$ cat src/rtl/interrupt_sequencer.sv
// Opcode/BRK substitution at T0 and the 7-cycle BRK/IRQ/NMI/RESET sequence
// that drives vector selection, push suppression and flag control for the core.
module interrupt_sequencer #(
    parameter logic [15:0] VEC_NMI = 16'hFFFA,
    parameter logic [15:0] VEC_RST = 16'hFFFC,
    parameter logic [15:0] VEC_IRQ = 16'hFFFE
) (
    input  logic        sys_clock,
    input  logic        rst,
    input  logic        clk_ph1,
    input  logic        sync,
    input  logic        int_in,
    input  logic        nmi_in,
    input  logic [7:0]  data_in,
    output logic [7:0]  ir_out,
    output logic        seq_active,
    output logic [2:0]  seq_step,
    output logic [15:0] vec_addr,
    output logic        pc_inc_inhibit,
    output logic        write_inhibit,
    output logic        b_flag,
    output logic        set_i,
    output logic        int_clr,
    output logic        nmi_clr
);

    typedef enum logic [1:0] {
        KIND_RESET = 2'd0,
        KIND_NMI   = 2'd1,
        KIND_IRQ   = 2'd2,
        KIND_BRK   = 2'd3
    } kind_t;

    function automatic logic [15:0] vector_for(input kind_t k);
        case (k)
            KIND_NMI:   vector_for = VEC_NMI;
            KIND_RESET: vector_for = VEC_RST;
            default:    vector_for = VEC_IRQ;
        endcase
    endfunction

    logic [7:0]  ir_r;
    logic [2:0]  step_r;
    logic        seq_active_r;
    logic [15:0] vec_addr_r;
    logic        pc_inc_inhibit_r;
    logic        write_inhibit_r;
    logic        b_flag_r;
    logic        set_i_r;
    logic        int_clr_r;
    logic        nmi_clr_r;
    logic        reset_pending_r;
    kind_t       kind_r;

    logic        start_s;
    logic        hijack_s;
    kind_t       next_kind_s;

    // Decide at T0 whether a sequence starts and which kind it is
    always_comb begin
        start_s     = 1'b0;
        next_kind_s = kind_r;
        if (sync && int_in) begin
            start_s = 1'b1;
            if (reset_pending_r) begin
                next_kind_s = KIND_RESET;
            end else if (nmi_in) begin
                next_kind_s = KIND_NMI;
            end else begin
                next_kind_s = KIND_IRQ;
            end
        end else if (sync && (data_in == 8'h00)) begin
            start_s     = 1'b1;
            next_kind_s = KIND_BRK;
        end else begin
            start_s     = 1'b0;
            next_kind_s = kind_r;
        end
        hijack_s = nmi_in && ((kind_r == KIND_IRQ) || (kind_r == KIND_BRK));
    end

    // Sequencer state and registered outputs; pulses drop on non-Phi1 edges
    always_ff @(posedge sys_clock or negedge rst) begin
        if (!rst) begin
            ir_r             <= 8'h00;
            step_r           <= 3'd0;
            seq_active_r     <= 1'b0;
            vec_addr_r       <= VEC_RST;
            pc_inc_inhibit_r <= 1'b0;
            write_inhibit_r  <= 1'b0;
            b_flag_r         <= 1'b0;
            set_i_r          <= 1'b0;
            int_clr_r        <= 1'b0;
            nmi_clr_r        <= 1'b0;
            reset_pending_r  <= 1'b1;
            kind_r           <= KIND_RESET;
        end else if (!clk_ph1) begin
            set_i_r   <= 1'b0;
            int_clr_r <= 1'b0;
            nmi_clr_r <= 1'b0;
        end else begin
            set_i_r   <= 1'b0;
            int_clr_r <= 1'b0;
            nmi_clr_r <= 1'b0;
            case (step_r)
                // Step 6 exits through the idle decision so back-to-back sequences work
                3'd0, 3'd6: begin
                    if (start_s) begin
                        step_r           <= 3'd1;
                        seq_active_r     <= 1'b1;
                        ir_r             <= 8'h00;
                        kind_r           <= next_kind_s;
                        pc_inc_inhibit_r <= int_in;
                    end else begin
                        step_r           <= 3'd0;
                        seq_active_r     <= 1'b0;
                        pc_inc_inhibit_r <= 1'b0;
                        if (sync) begin
                            ir_r <= data_in;
                        end
                    end
                end
                3'd1, 3'd2: begin
                    step_r          <= step_r + 3'd1;
                    write_inhibit_r <= (kind_r == KIND_RESET);
                end
                3'd3: begin
                    step_r          <= 3'd4;
                    write_inhibit_r <= (kind_r == KIND_RESET);
                    b_flag_r        <= (kind_r == KIND_BRK);
                    if (hijack_s) begin
                        kind_r <= KIND_NMI;
                    end
                end
                3'd4: begin
                    step_r          <= 3'd5;
                    write_inhibit_r <= 1'b0;
                    b_flag_r        <= 1'b0;
                    vec_addr_r      <= vector_for(kind_r);
                    set_i_r         <= 1'b1;
                    nmi_clr_r       <= (kind_r == KIND_NMI);
                end
                3'd5: begin
                    step_r          <= 3'd6;
                    int_clr_r       <= 1'b1;
                    reset_pending_r <= 1'b0;
                end
                default: begin
                    step_r           <= 3'd0;
                    seq_active_r     <= 1'b0;
                    pc_inc_inhibit_r <= 1'b0;
                    write_inhibit_r  <= 1'b0;
                    b_flag_r         <= 1'b0;
                end
            endcase
        end
    end

    assign ir_out         = ir_r;
    assign seq_step       = step_r;
    assign seq_active     = seq_active_r;
    assign vec_addr       = vec_addr_r;
    assign pc_inc_inhibit = pc_inc_inhibit_r;
    assign write_inhibit  = write_inhibit_r;
    assign b_flag         = b_flag_r;
    assign set_i          = set_i_r;
    assign int_clr        = int_clr_r;
    assign nmi_clr        = nmi_clr_r;

endmodule

$ cat config.mk
export PLATFORM = ihp-sg13g2
export DESIGN_NAME = interrupt_sequencer
export DESIGN_NICKNAME = d
export VERILOG_FILES = /design/src/rtl/interrupt_sequencer.sv
export SDC_FILE = /design/constraint.sdc
export NUM_CORES = 1
export LEC_CHECK = 0
export ABC_AREA = 1
export BUFFER_PORTS_ARGS = -buffer_cell sg13g2_buf_1
export CORE_AREA = 24 24 91 94
export DETAILED_ROUTE_END_ITERATION = 6
export DIE_AREA = 0 0 115 118
export PLACE_DENSITY = 0.8
export REMOVE_ABC_BUFFERS = 1
export SYNTH_ARGS = -nofsm -noshare
export SYNTH_HDL_FRONTEND = slang
export SYNTH_SLANG_ARGS = --single-unit
export TNS_END_PERCENT = 1
$ cat constraint.sdc
create_clock -name sys_clock -period 1.3 [get_ports sys_clock]
set_input_delay 0.065 -clock sys_clock [delete_from_list [all_inputs] [get_ports sys_clock]]
set_output_delay 0.065 -clock sys_clock [all_outputs]
set_load 0.01 [all_outputs]
==> run_results.csv, run 1 <==
group,metric,value,unit
outcome,status,"finished, final reports clean",
setup_path,critPathMaxFanout,7,
pwr,p_per_area,921,nW/µm²
yosys,netlist_top_cells_count,"nand2_1 (26), dfrbpq_1 (23), inv_1 (21), o21ai_1 (17), buf_1 (14)",
final_layout,area_growth,13.5,%
yosys,synth_compound_area_share,12.0,%
hold_path,min_from,"data_in[2]",
cts,cts_root_buffer,"buf_2",
floorplan,die_area,13600,µm²
pwr,p_clk_share,10.4,%
global_routing,use_metal4,0.0684,%
yosys,yosys.area_share.simple,19.9,%
pwr,p_seq_share,65.6,%
yosys,yosysUniqueCellTypes,24,
sta,max_freq,910,MHz
yosys,synth_top_cell_by_area,"dfrbpq_1",
sta,fanout_violations,0,
final_layout,n_antenna_cell,0,
floorplan,start_util,48.6,%
route,drc,0,
cts,clk_path_buf_depth,2,
route,drt-total-wl,4.28,mm
sta,setup_tns,0,ns
yosys,synth_top_area_share,54.1,%
route,drt_iter0_markers,87,
yosys,synth_xor_area_share,0,%
hold_path,worstHoldPathCells,3,
cts,cts_tree,"done",
placement,gp_congestion,0.580,
final_layout,fill_cells,249,
cts,cts_hold_buf,0,
cts,post-cts-setup-buffers,0,
pwr,pwr-share-comb,24.0,%
route,drtAntennaViolNets,0,
setup_path,reg2reg_depth,8,
sta,fin_crit_sh,84.6,%
pwr,power.switching,0.592,mW
final_layout,drive_gt1_share,7.18,%
hold_path,holdPathEnd,"ir_out[2]",
floorplan,die_width,115,µm
global_routing,top_usage_layer,"Metal2",
sta,finalCriticalPeriod,1.10,ns
sta,slew_headroom,90.5,%
yosys,synth_warnings,1,
pwr,p_total,2.18,mW
floorplan,tap_cells,0,
cts,cts_inserted_buffers,5,
setup_path,timing.rr.start,"seq_step[0]",
setup_path,rr_endpoint,"ir_out[7]",
cts,clk_pin_slew,0.07,ns
pwr,p_int,1.58,mW
cts,cts_sinks,23,
sta,finalSetupViolCount,0,
global_routing,grt_pass1_vias,1006,
placement,place.detailed.hpwl,3.56,mm
floorplan,die_y,118,µm
global_routing,grt_usage,4.54,%
pwr,peakVddDrop,6910,µV
sta,rsz0062_at_grt,"false",
global_routing,grt_pass1_wl,6.58,mm
global_routing,grt_max_degree,9,
yosys,synth_comb_area_leader,"simple AND/OR/NAND/NOR gates",
route,viasPerCell,5.21,
yosys,ys_ff_latch,23,
floorplan,ios,48,
global_routing,antenna_found_initial,0,
setup_path,cp-start-kind,"register",
setup_path,setup.worst_path.end_class,"register",
yosys,synthTopCellsByArea,"dfrbpq_1 (54%), nand2_1 (9.1%), o21ai_1 (7.4%), inv_1 (5.5%), buf_1 (4.9%)",
setup_path,critPathRequiredTime,1.38,ns
global_routing,grt_overflow,0,
setup_path,r2r_slack,0.20,ns
cts,htree_levels,2,
route,wire_per_inst,23.6,µm
pwr,swShare,27.2,%
sta,maxSlewViolCount,0,
yosys,syn_area,2080,µm²
yosys,synth_flop_cell,"dfrbpq_1",
sta,finalHoldViolations,0,
floorplan,core_area,4290,µm²
pwr,power_leakage,128,nW
hold_path,worst_hold_path_type,"in -> reg",
final_layout,final_nets,196,
cts,clock_latency,0.20,ns
yosys,yosysMostFrequentCell,"nand2_1",
route,drtPass1Iterations,4,
flow_run,cap_violations,0,
yosys,yosysSeqAreaShare,54.1,%
placement,io_buffers,33,
global_routing,grtUsagemetal3,8.47,%
global_routing,use_metal2,9.72,%
sta,worst_pin_slew,0.238,ns
route,num_vias,943,
setup_path,crit_type,"reg -> reg",
cts,cts_resized,0,
yosys,syn_area_per_cell,14.7,µm²
yosys,synthCells,142,
floorplan,num_rows,17,
setup_path,critPathArrivalTime,1.18,ns
yosys,muxShareOfSynthArea,0,%
sta,skew,0.00929,ns
==> final cells by class <==
class	count	area, µm²	area share (%)
tie cells	14	102	4.30
flip-flops and latches	23	1130	47.7
clock inverters	1	5.44	0.230
clock buffers	5	45.4	1.92
multi-input cells	77	666	28.2
inverters	24	151	6.37
repair buffers	37	269	11.4
==> flip-flops by register name, indices dropped and copies added (netlist names) <==
name	cells
ir_out	8
seq_step	3
kind_r	2
vec_addr	2
b_flag	1
int_clr	1
nmi_clr	1
pc_inc_inhibit	1
reset_pending_r	1
seq_active	1
set_i	1
write_inhibit	1
==> kinds of logic after synthesis <==
logic type,count (synthesis)
AO/OA/AOI/OAI,26
other,2
AND/OR/NAND/NOR,51
buffers and inverters,40
flip-flops,23
==> metrics by stage <==
step           instances  instance area, µm²  util, %  setup WS [ns]  hold slack (ns)
6_report             181                2360     55.1          0.201           0.0419
5_1_grt              181                2360     55.1         0.0896           0.0296
4_1_cts              181                2360     55.1          0.203           0.0251
3_5_place_dp         175                2310     54.0          0.222            0.255
3_3_place_gp         175                2310     54.0          0.293            0.253
2_1_floorplan        138                2040        -          0.203            0.161
==> placed cells by master, fill, tap and decap left out, drive strengths merged <==
master / n
nor2: 7
o21ai: 17
a21oi: 5
a22oi: 3
nor2b: 2
dfrbpq: 23
a21o: 1
nor3: 5
tiehi: 13
inv: 25
nand2b: 3
nand3: 6
nand2: 28
buf: 42
tielo: 1
==> layer usage <==
metal,vias to the layer above,routed length (µm)
Metal4,0,70
Metal5,-,0
Metal2,419,1850
Metal3,13,2360
Metal1,511,-
==> worst max-delay path by stage <==
stage,from,to,slack [ns],depth (start not counted)
final,seq_step[0],ir_out[7],0.20,8
after global routing,seq_step[0],ir_out[6],0.09,8
after CTS,seq_step[0],ir_out[7],0.20,8
after detailed placement,seq_step[0],ir_out[6],0.22,8
after global placement,seq_step[0],ir_out[5],0.29,8
after floorplan,seq_step[0],ir_out[0],0.20,8
==> power by group through the flow <==
stage	Clock (mW)	Combinational [mW]	Sequential, mW
5_1_grt	0.264	0.595	1.45
3_3_place_gp	0	0.509	1.44
4_1_cts	0.237	0.534	1.43
2_1_floorplan	0	0.264	1.47
6_report	0.225	0.523	1.43
3_5_place_dp	0	0.528	1.45
==> worst max-delay path: stages, from the launching register on <==
cell and delay, ns:
dfrbpq_1 0.26, inv_8 0.04, nand2_2 0.05, nand2_2 0.03, nor2b_2 0.13, nand3_1 0.16, buf_1 0.17, nand2_1 0.06
o21ai_1 0.06
Power figures use the tool's default switching activity.
==> inputs of run 2 (changes only) <==
--- a/config.mk
+++ b/config.mk
@@ -7,10 +7,10 @@
 export LEC_CHECK = 0
 export ABC_AREA = 1
 export BUFFER_PORTS_ARGS = -buffer_cell sg13g2_buf_1
-export CORE_AREA = 24 24 91 94
+export CORE_AREA = 24 24 94 97
 export DETAILED_ROUTE_END_ITERATION = 6
-export DIE_AREA = 0 0 115 118
-export PLACE_DENSITY = 0.8
+export DIE_AREA = 0 0 118 121
+export PLACE_DENSITY = 0.77
 export REMOVE_ABC_BUFFERS = 1
 export SYNTH_ARGS = -nofsm -noshare
 export SYNTH_HDL_FRONTEND = slang
==> constraint.sdc (replaced) <==
create_clock -name sys_clock -period 1 [get_ports sys_clock]
set_input_delay 0.05 -clock sys_clock [delete_from_list [all_inputs] [get_ports sys_clock]]
set_output_delay 0.05 -clock sys_clock [all_outputs]
set_load 0.01 [all_outputs]
==> run_results.csv, run 2 (same netlist as run 1, synthesis figures left out) <==
group,metric,value,unit
cts,clock_latency,0.20,ns
cts,clk_path_buf_depth,2,
sta,finalSetupViolCount,0,
route,drc,0,
pwr,peakVddDrop,12000,µV
sta,fin_crit_sh,99.1,%
floorplan,core_area,4740,µm²
sta,slew_headroom,90.6,%
global_routing,grt_usage,4.51,%
placement,gp_congestion,0.582,
route,drtAntennaViolNets,0,
final_layout,design_area,2500,µm²
sta,worst_hold_slack,0.0426,ns
global_routing,grt_pass1_wl,6.70,mm
setup_path,path_common_cell,"nand2_2",
final_layout,drive_gt1_share,7.69,%
setup_path,critPathMaxFanout,7,
hold_path,worst_hold_path_type,"in -> reg",
final_layout,final_cell_mix,"buf_1 (51), nand2_1 (25), inv_1 (22), dfrbpq_1 (22), o21ai_1 (17)",
sta,maxSlewViolCount,0,
sta,skew,0.00701,ns
cts,htree_levels,2,
pwr,power_leakage,149,nW
setup_path,crit_path_cell_trace,"inv_8 -> nand2_2 -> nand2_2 -> nor2b_2 -> nand3_1 -> buf_1 -> nand2_1 -> o21ai_1",
floorplan,tap_cells,0,
final_layout,fill_cells,282,
pwr,p_total,3.00,mW
route,drtPass1Iterations,4,
setup_path,cp-start-kind,"register",
cts,cts_hold_buf,0,
setup_path,setup.worst_path.end_class,"register",
setup_path,critical-path-max-stage-delay,0.21,ns
cts,clk_pin_slew,0.05,ns
sta,worst_pin_slew,0.235,ns
floorplan,die_area,14300,µm²
placement,place.detailed.hpwl,3.75,mm
cts,cts_tree,"done",
pwr,p_per_area,1200,nW/µm²
final_layout,final_nets,210,
final_layout,largest_reg_flops,8,
final_layout,n_antenna_cell,0,
outcome,status,"finished, final reports clean",
global_routing,grt_pass1_vias,1051,
final_layout,seq_area,1130,µm²
setup_path,critPathRequiredTime,1.07,ns
global_routing,antenna_found_initial,0,
final_layout,multi_input_area,670,µm²
sta,max_freq,1010,MHz
route,drt_iter0_markers,111,
global_routing,grt_overflow,0,
setup_path,crit_buf_inv,2,
route,viasPerCell,5.08,
sta,finalCriticalPeriod,0.991,ns
flow_run,cap_violations,0,
floorplan,num_rows,18,
floorplan,ios,48,
cts,cts_sinks,23,
setup_path,slowest_stage,"dfrbpq_2",
final_layout,layout_commonest_cell,"buf_1",
sta,setup_tns,0,ns
route,drt-total-wl,4.48,mm
sta,rsz0062_at_grt,"true",
sta,finalHoldViolations,0,
sta,fanout_violations,0,
floorplan,die_width,118,µm
floorplan,start_util,44.0,%
floorplan,die_y,121,µm
final_layout,area_growth,19.9,%
route,num_vias,990,
placement,io_buffers,33,
setup_path,critical-path-top-delay-family,"simple AND/OR/NAND/NOR gates",
cts,cts_inserted_buffers,5,
route,wire_per_inst,23.0,µm
setup_path,crit_type,"reg -> reg",
global_routing,grt_max_degree,9,
cts,cts_root_buffer,"buf_4",
placement,placed_cell_area,2390,µm²
setup_path,critPathArrivalTime,1.07,ns
## run 2: changes by cell type in the layout (fill, tap and decap cells not counted), sizes merged
cell,before,now
buf,42,56
## run 2: repair_timing
item,4_1_cts,5_1_grt
cloned,0,0
setup buffers,0,3
endpoints found under the setup margin,8,15
pin swaps,0,1
resized for setup,1,1
## run 2: path summary, 6_finish.rpt
kind / start / end / slack (ns) / cells after the start
max: seq_step[0] / ir_out[5] / 0.009 / 8
max reg2reg: seq_step[0] / ir_out[5] / 0.009 / 8
min reg2reg: pc_inc_inhibit / pc_inc_inhibit / 0.29 / 2
min in group asynchronous: rst / kind_r[0] / 0.14 / 1
min: data_in[7] / ir_out[7] / 0.04 / 3
max in group asynchronous: rst / ir_out[5] / 0.55 / 2
## run 2: tightest hold or removal path: cells and delay by family
family / cells / cell delay, ns
buffers and inverters: 2 / 0.09
AOI/OAI and AO/OA: 1 / 0.06
## run 2: power by group
part           internal (mW)  switching, mW
registers               1.71          0.145
logic                  0.301          0.458
clock network          0.187          0.200
total                   2.20          0.804
## run 2: metal layers
| layer | up-vias | wire length, µm | GRT usage (%) |
|---|---|---|---|
| Metal3 | 14 | 2290 | 7.84 |
| Metal1 | 543 | - | - |
| Metal5 | - | 0 | 0 |
| Metal2 | 433 | 2120 | 10.5 |
| Metal4 | 0 | 79 | 0 |
## run 2: through the flow
step	setup slack, ns	utilization, %	std cells
floorplan	-0.0967	-	138
global placement	0.0373	50.5	186
detailed placement	0.000876	50.5	186
CTS	0.00930	52.2	192
global route	-0.0824	52.8	195
finish	0.00868	52.8	195
## run 2: cell type report
class                           count  area share (%)
Sequential cell                    23            45.2
Multi-Input combinational cell     77            26.8
Timing Repair Buffer               51            14.8
Inverter                           24            6.03
Tie cell                           14            4.07
Clock buffer                        5            2.90
Clock inverter                      1           0.218
==> inputs of run 3 (changes only) <==
--- a/config.mk
+++ b/config.mk
@@ -7,9 +7,11 @@
 export LEC_CHECK = 0
 export ABC_AREA = 1
 export BUFFER_PORTS_ARGS = -buffer_cell sg13g2_buf_1
-export CORE_AREA = 24 24 94 97
+export CELL_PAD_IN_SITES_DETAIL_PLACEMENT = 0
+export CELL_PAD_IN_SITES_GLOBAL_PLACEMENT = 1
+export CORE_AREA = 24 24 105 108
 export DETAILED_ROUTE_END_ITERATION = 6
-export DIE_AREA = 0 0 118 121
+export DIE_AREA = 0 0 129 132
 export PLACE_DENSITY = 0.77
 export REMOVE_ABC_BUFFERS = 1
 export SYNTH_ARGS = -nofsm -noshare
==> run_results.csv, run 3 (same netlist as run 1, synthesis figures left out) <==
group,metric,value,unit
final_layout,largest_reg_flops,8,
setup_path,critical-path-max-stage-delay,0.22,ns
pwr,p_per_area,1190,nW/µm²
sta,finalWorstSetupSlack,0.0433,ns
floorplan,die_width,129,µm
floorplan,ios,48,
setup_path,crit_type,"reg -> reg",
setup_path,critPathRequiredTime,1.06,ns
global_routing,grt_overflow,0,
route,drc,0,
sta,worst_hold_slack,0.0409,ns
floorplan,start_util,32.5,%
sta,worst_pin_slew,0.217,ns
hold_path,worst_hold_path_type,"in -> reg",
placement,dp_cells,185,
cts,cts_tree,"done",
sta,finalSetupViolCount,0,
outcome,status,"finished, final reports clean",
route,viasPerCell,4.89,
cts,cts_inserted_buffers,5,
pwr,peakVddDrop,11100,µV
placement,gp_congestion,0.516,
cts,clock_latency,0.20,ns
final_layout,final_nets,209,
final_layout,area_growth,21.0,%
setup_path,critPathArrivalTime,1.02,ns
final_layout,layout_commonest_cell,"buf_1",
cts,cts_root_buffer,"buf_4",
sta,skew,0.00495,ns
placement,io_buffers,33,
floorplan,core_area,6400,µm²
final_layout,fin_cells,194,
global_routing,grt_usage,3.64,%
route,drt_iter0_markers,38,
final_layout,design_area,2520,µm²
pwr,p_total,3.00,mW
placement,place_ws,-0.0180,ns
setup_path,crit_path_cell_trace,"inv_8 -> nand2_2 -> nand2_2 -> nor2b_2 -> nand3_1 -> inv_4 -> nand2b_2 -> o21ai_1",
route,drtAntennaViolNets,0,
setup_path,path_common_cell,"nand2_2",
cts,clk_path_buf_depth,2,
final_layout,n_antenna_cell,0,
final_layout,final_cell_mix,"buf_1 (48), inv_1 (22), nand2_1 (22)",
cts,htree_levels,2,
route,num_vias,948,
sta,finalCriticalPeriod,0.957,ns
final_layout,drive_gt1_share,12.4,%
final_layout,fill_cells,442,
sta,maxSlewViolCount,0,
sta,slew_headroom,91.4,%
sta,max_freq,1050,MHz
sta,rsz0062_at_grt,"true",
setup_path,critPathMaxFanout,7,
pwr,power_leakage,247,nW
floorplan,tap_cells,0,
setup_path,slowest_stage,"dfrbpq_2",
route,drt-total-wl,4.40,mm
setup_path,setup.worst_path.end_class,"register",
setup_path,cp-start-kind,"register",
placement,placed_cell_area,2390,µm²
flow_run,cap_violations,0,
floorplan,die_y,132,µm
floorplan,die_area,17000,µm²
placement,place.detailed.hpwl,3.65,mm
floorplan,num_rows,21,
global_routing,antenna_found_initial,0,
route,drtPass1Iterations,4,
global_routing,grt_pass1_vias,1077,
global_routing,grt_max_degree,9,
sta,fanout_violations,0,
sta,fin_crit_sh,95.7,%
global_routing,grt_pass1_wl,6.66,mm
cts,clk_pin_slew,0.05,ns
route,wire_per_inst,22.7,µm
cts,cts_sinks,23,
sta,finalHoldViolations,0,
[run 3: critical path: cells and delay by family, from the launching register on]
| family | cells | cell delay [ns] |
|---|---|---|
| flops | 1 | 0.22 |
| compound gates | 1 | 0.11 |
| simple gates | 5 | 0.42 |
| buf+inv | 2 | 0.07 |
[run 3: worst paths after layout]
| kind | depth (start not counted) | slack [ns] | start | end |
|---|---|---|---|---|
| setup reg to reg | 8 | 0.04 | seq_step[0] | ir_out[6] |
| min in group asynchronous | 1 | 0.07 | rst | write_inhibit |
| hold reg to reg | 2 | 0.29 | ir_out[4] | ir_out[4] |
| hold / removal | 3 | 0.04 | data_in[4] | ir_out[4] |
| setup / recovery | 8 | 0.04 | seq_step[0] | ir_out[6] |
| max in group asynchronous | 2 | 0.64 | rst | ir_out[7] |
[run 3: metrics by stage]
stage / setup TNS (ns) / util [%]
global route: -0.297 / 39.4
detailed placement: -0.0426 / 37.3
finish: 0 / 39.4
CTS: 0 / 38.6
floorplan: -0.706 / -
global placement: -0.00532 / 37.3
[run 3: cell type report]
cell class	instances	area (µm²)	share of cell area, %
timing repair buffer	50	367	14.5
clock inverter	1	5.44	0.216
inverter	24	151	5.98
tie	14	102	4.03
sequential	23	1130	44.9
multi-input combinational	77	691	27.4
clock buffer	5	72.6	2.88
[run 3: metal layers]
layer | GRT usage (%) | vias up | wire length, µm
Metal4 | 0 | 0 | 13
Metal2 | 7.26 | 402 | 1950
Metal3 | 7.27 | 6 | 2440
Metal5 | 0 | - | 0
Metal1 | - | 540 | -
[run 3: timing repair]
action	4_1_cts	5_1_grt
resized for setup	2	9
hold buffers	0	0
pin swaps	0	1
setup buffers	0	3
setup endpoints to repair	6	14
hold endpoints to repair	0	0
gates cloned	0	0
[run 3: power by group]
group,switching [mW],internal [mW]
logic,0.448,0.309
registers,0.147,1.71
clock network,0.198,0.187
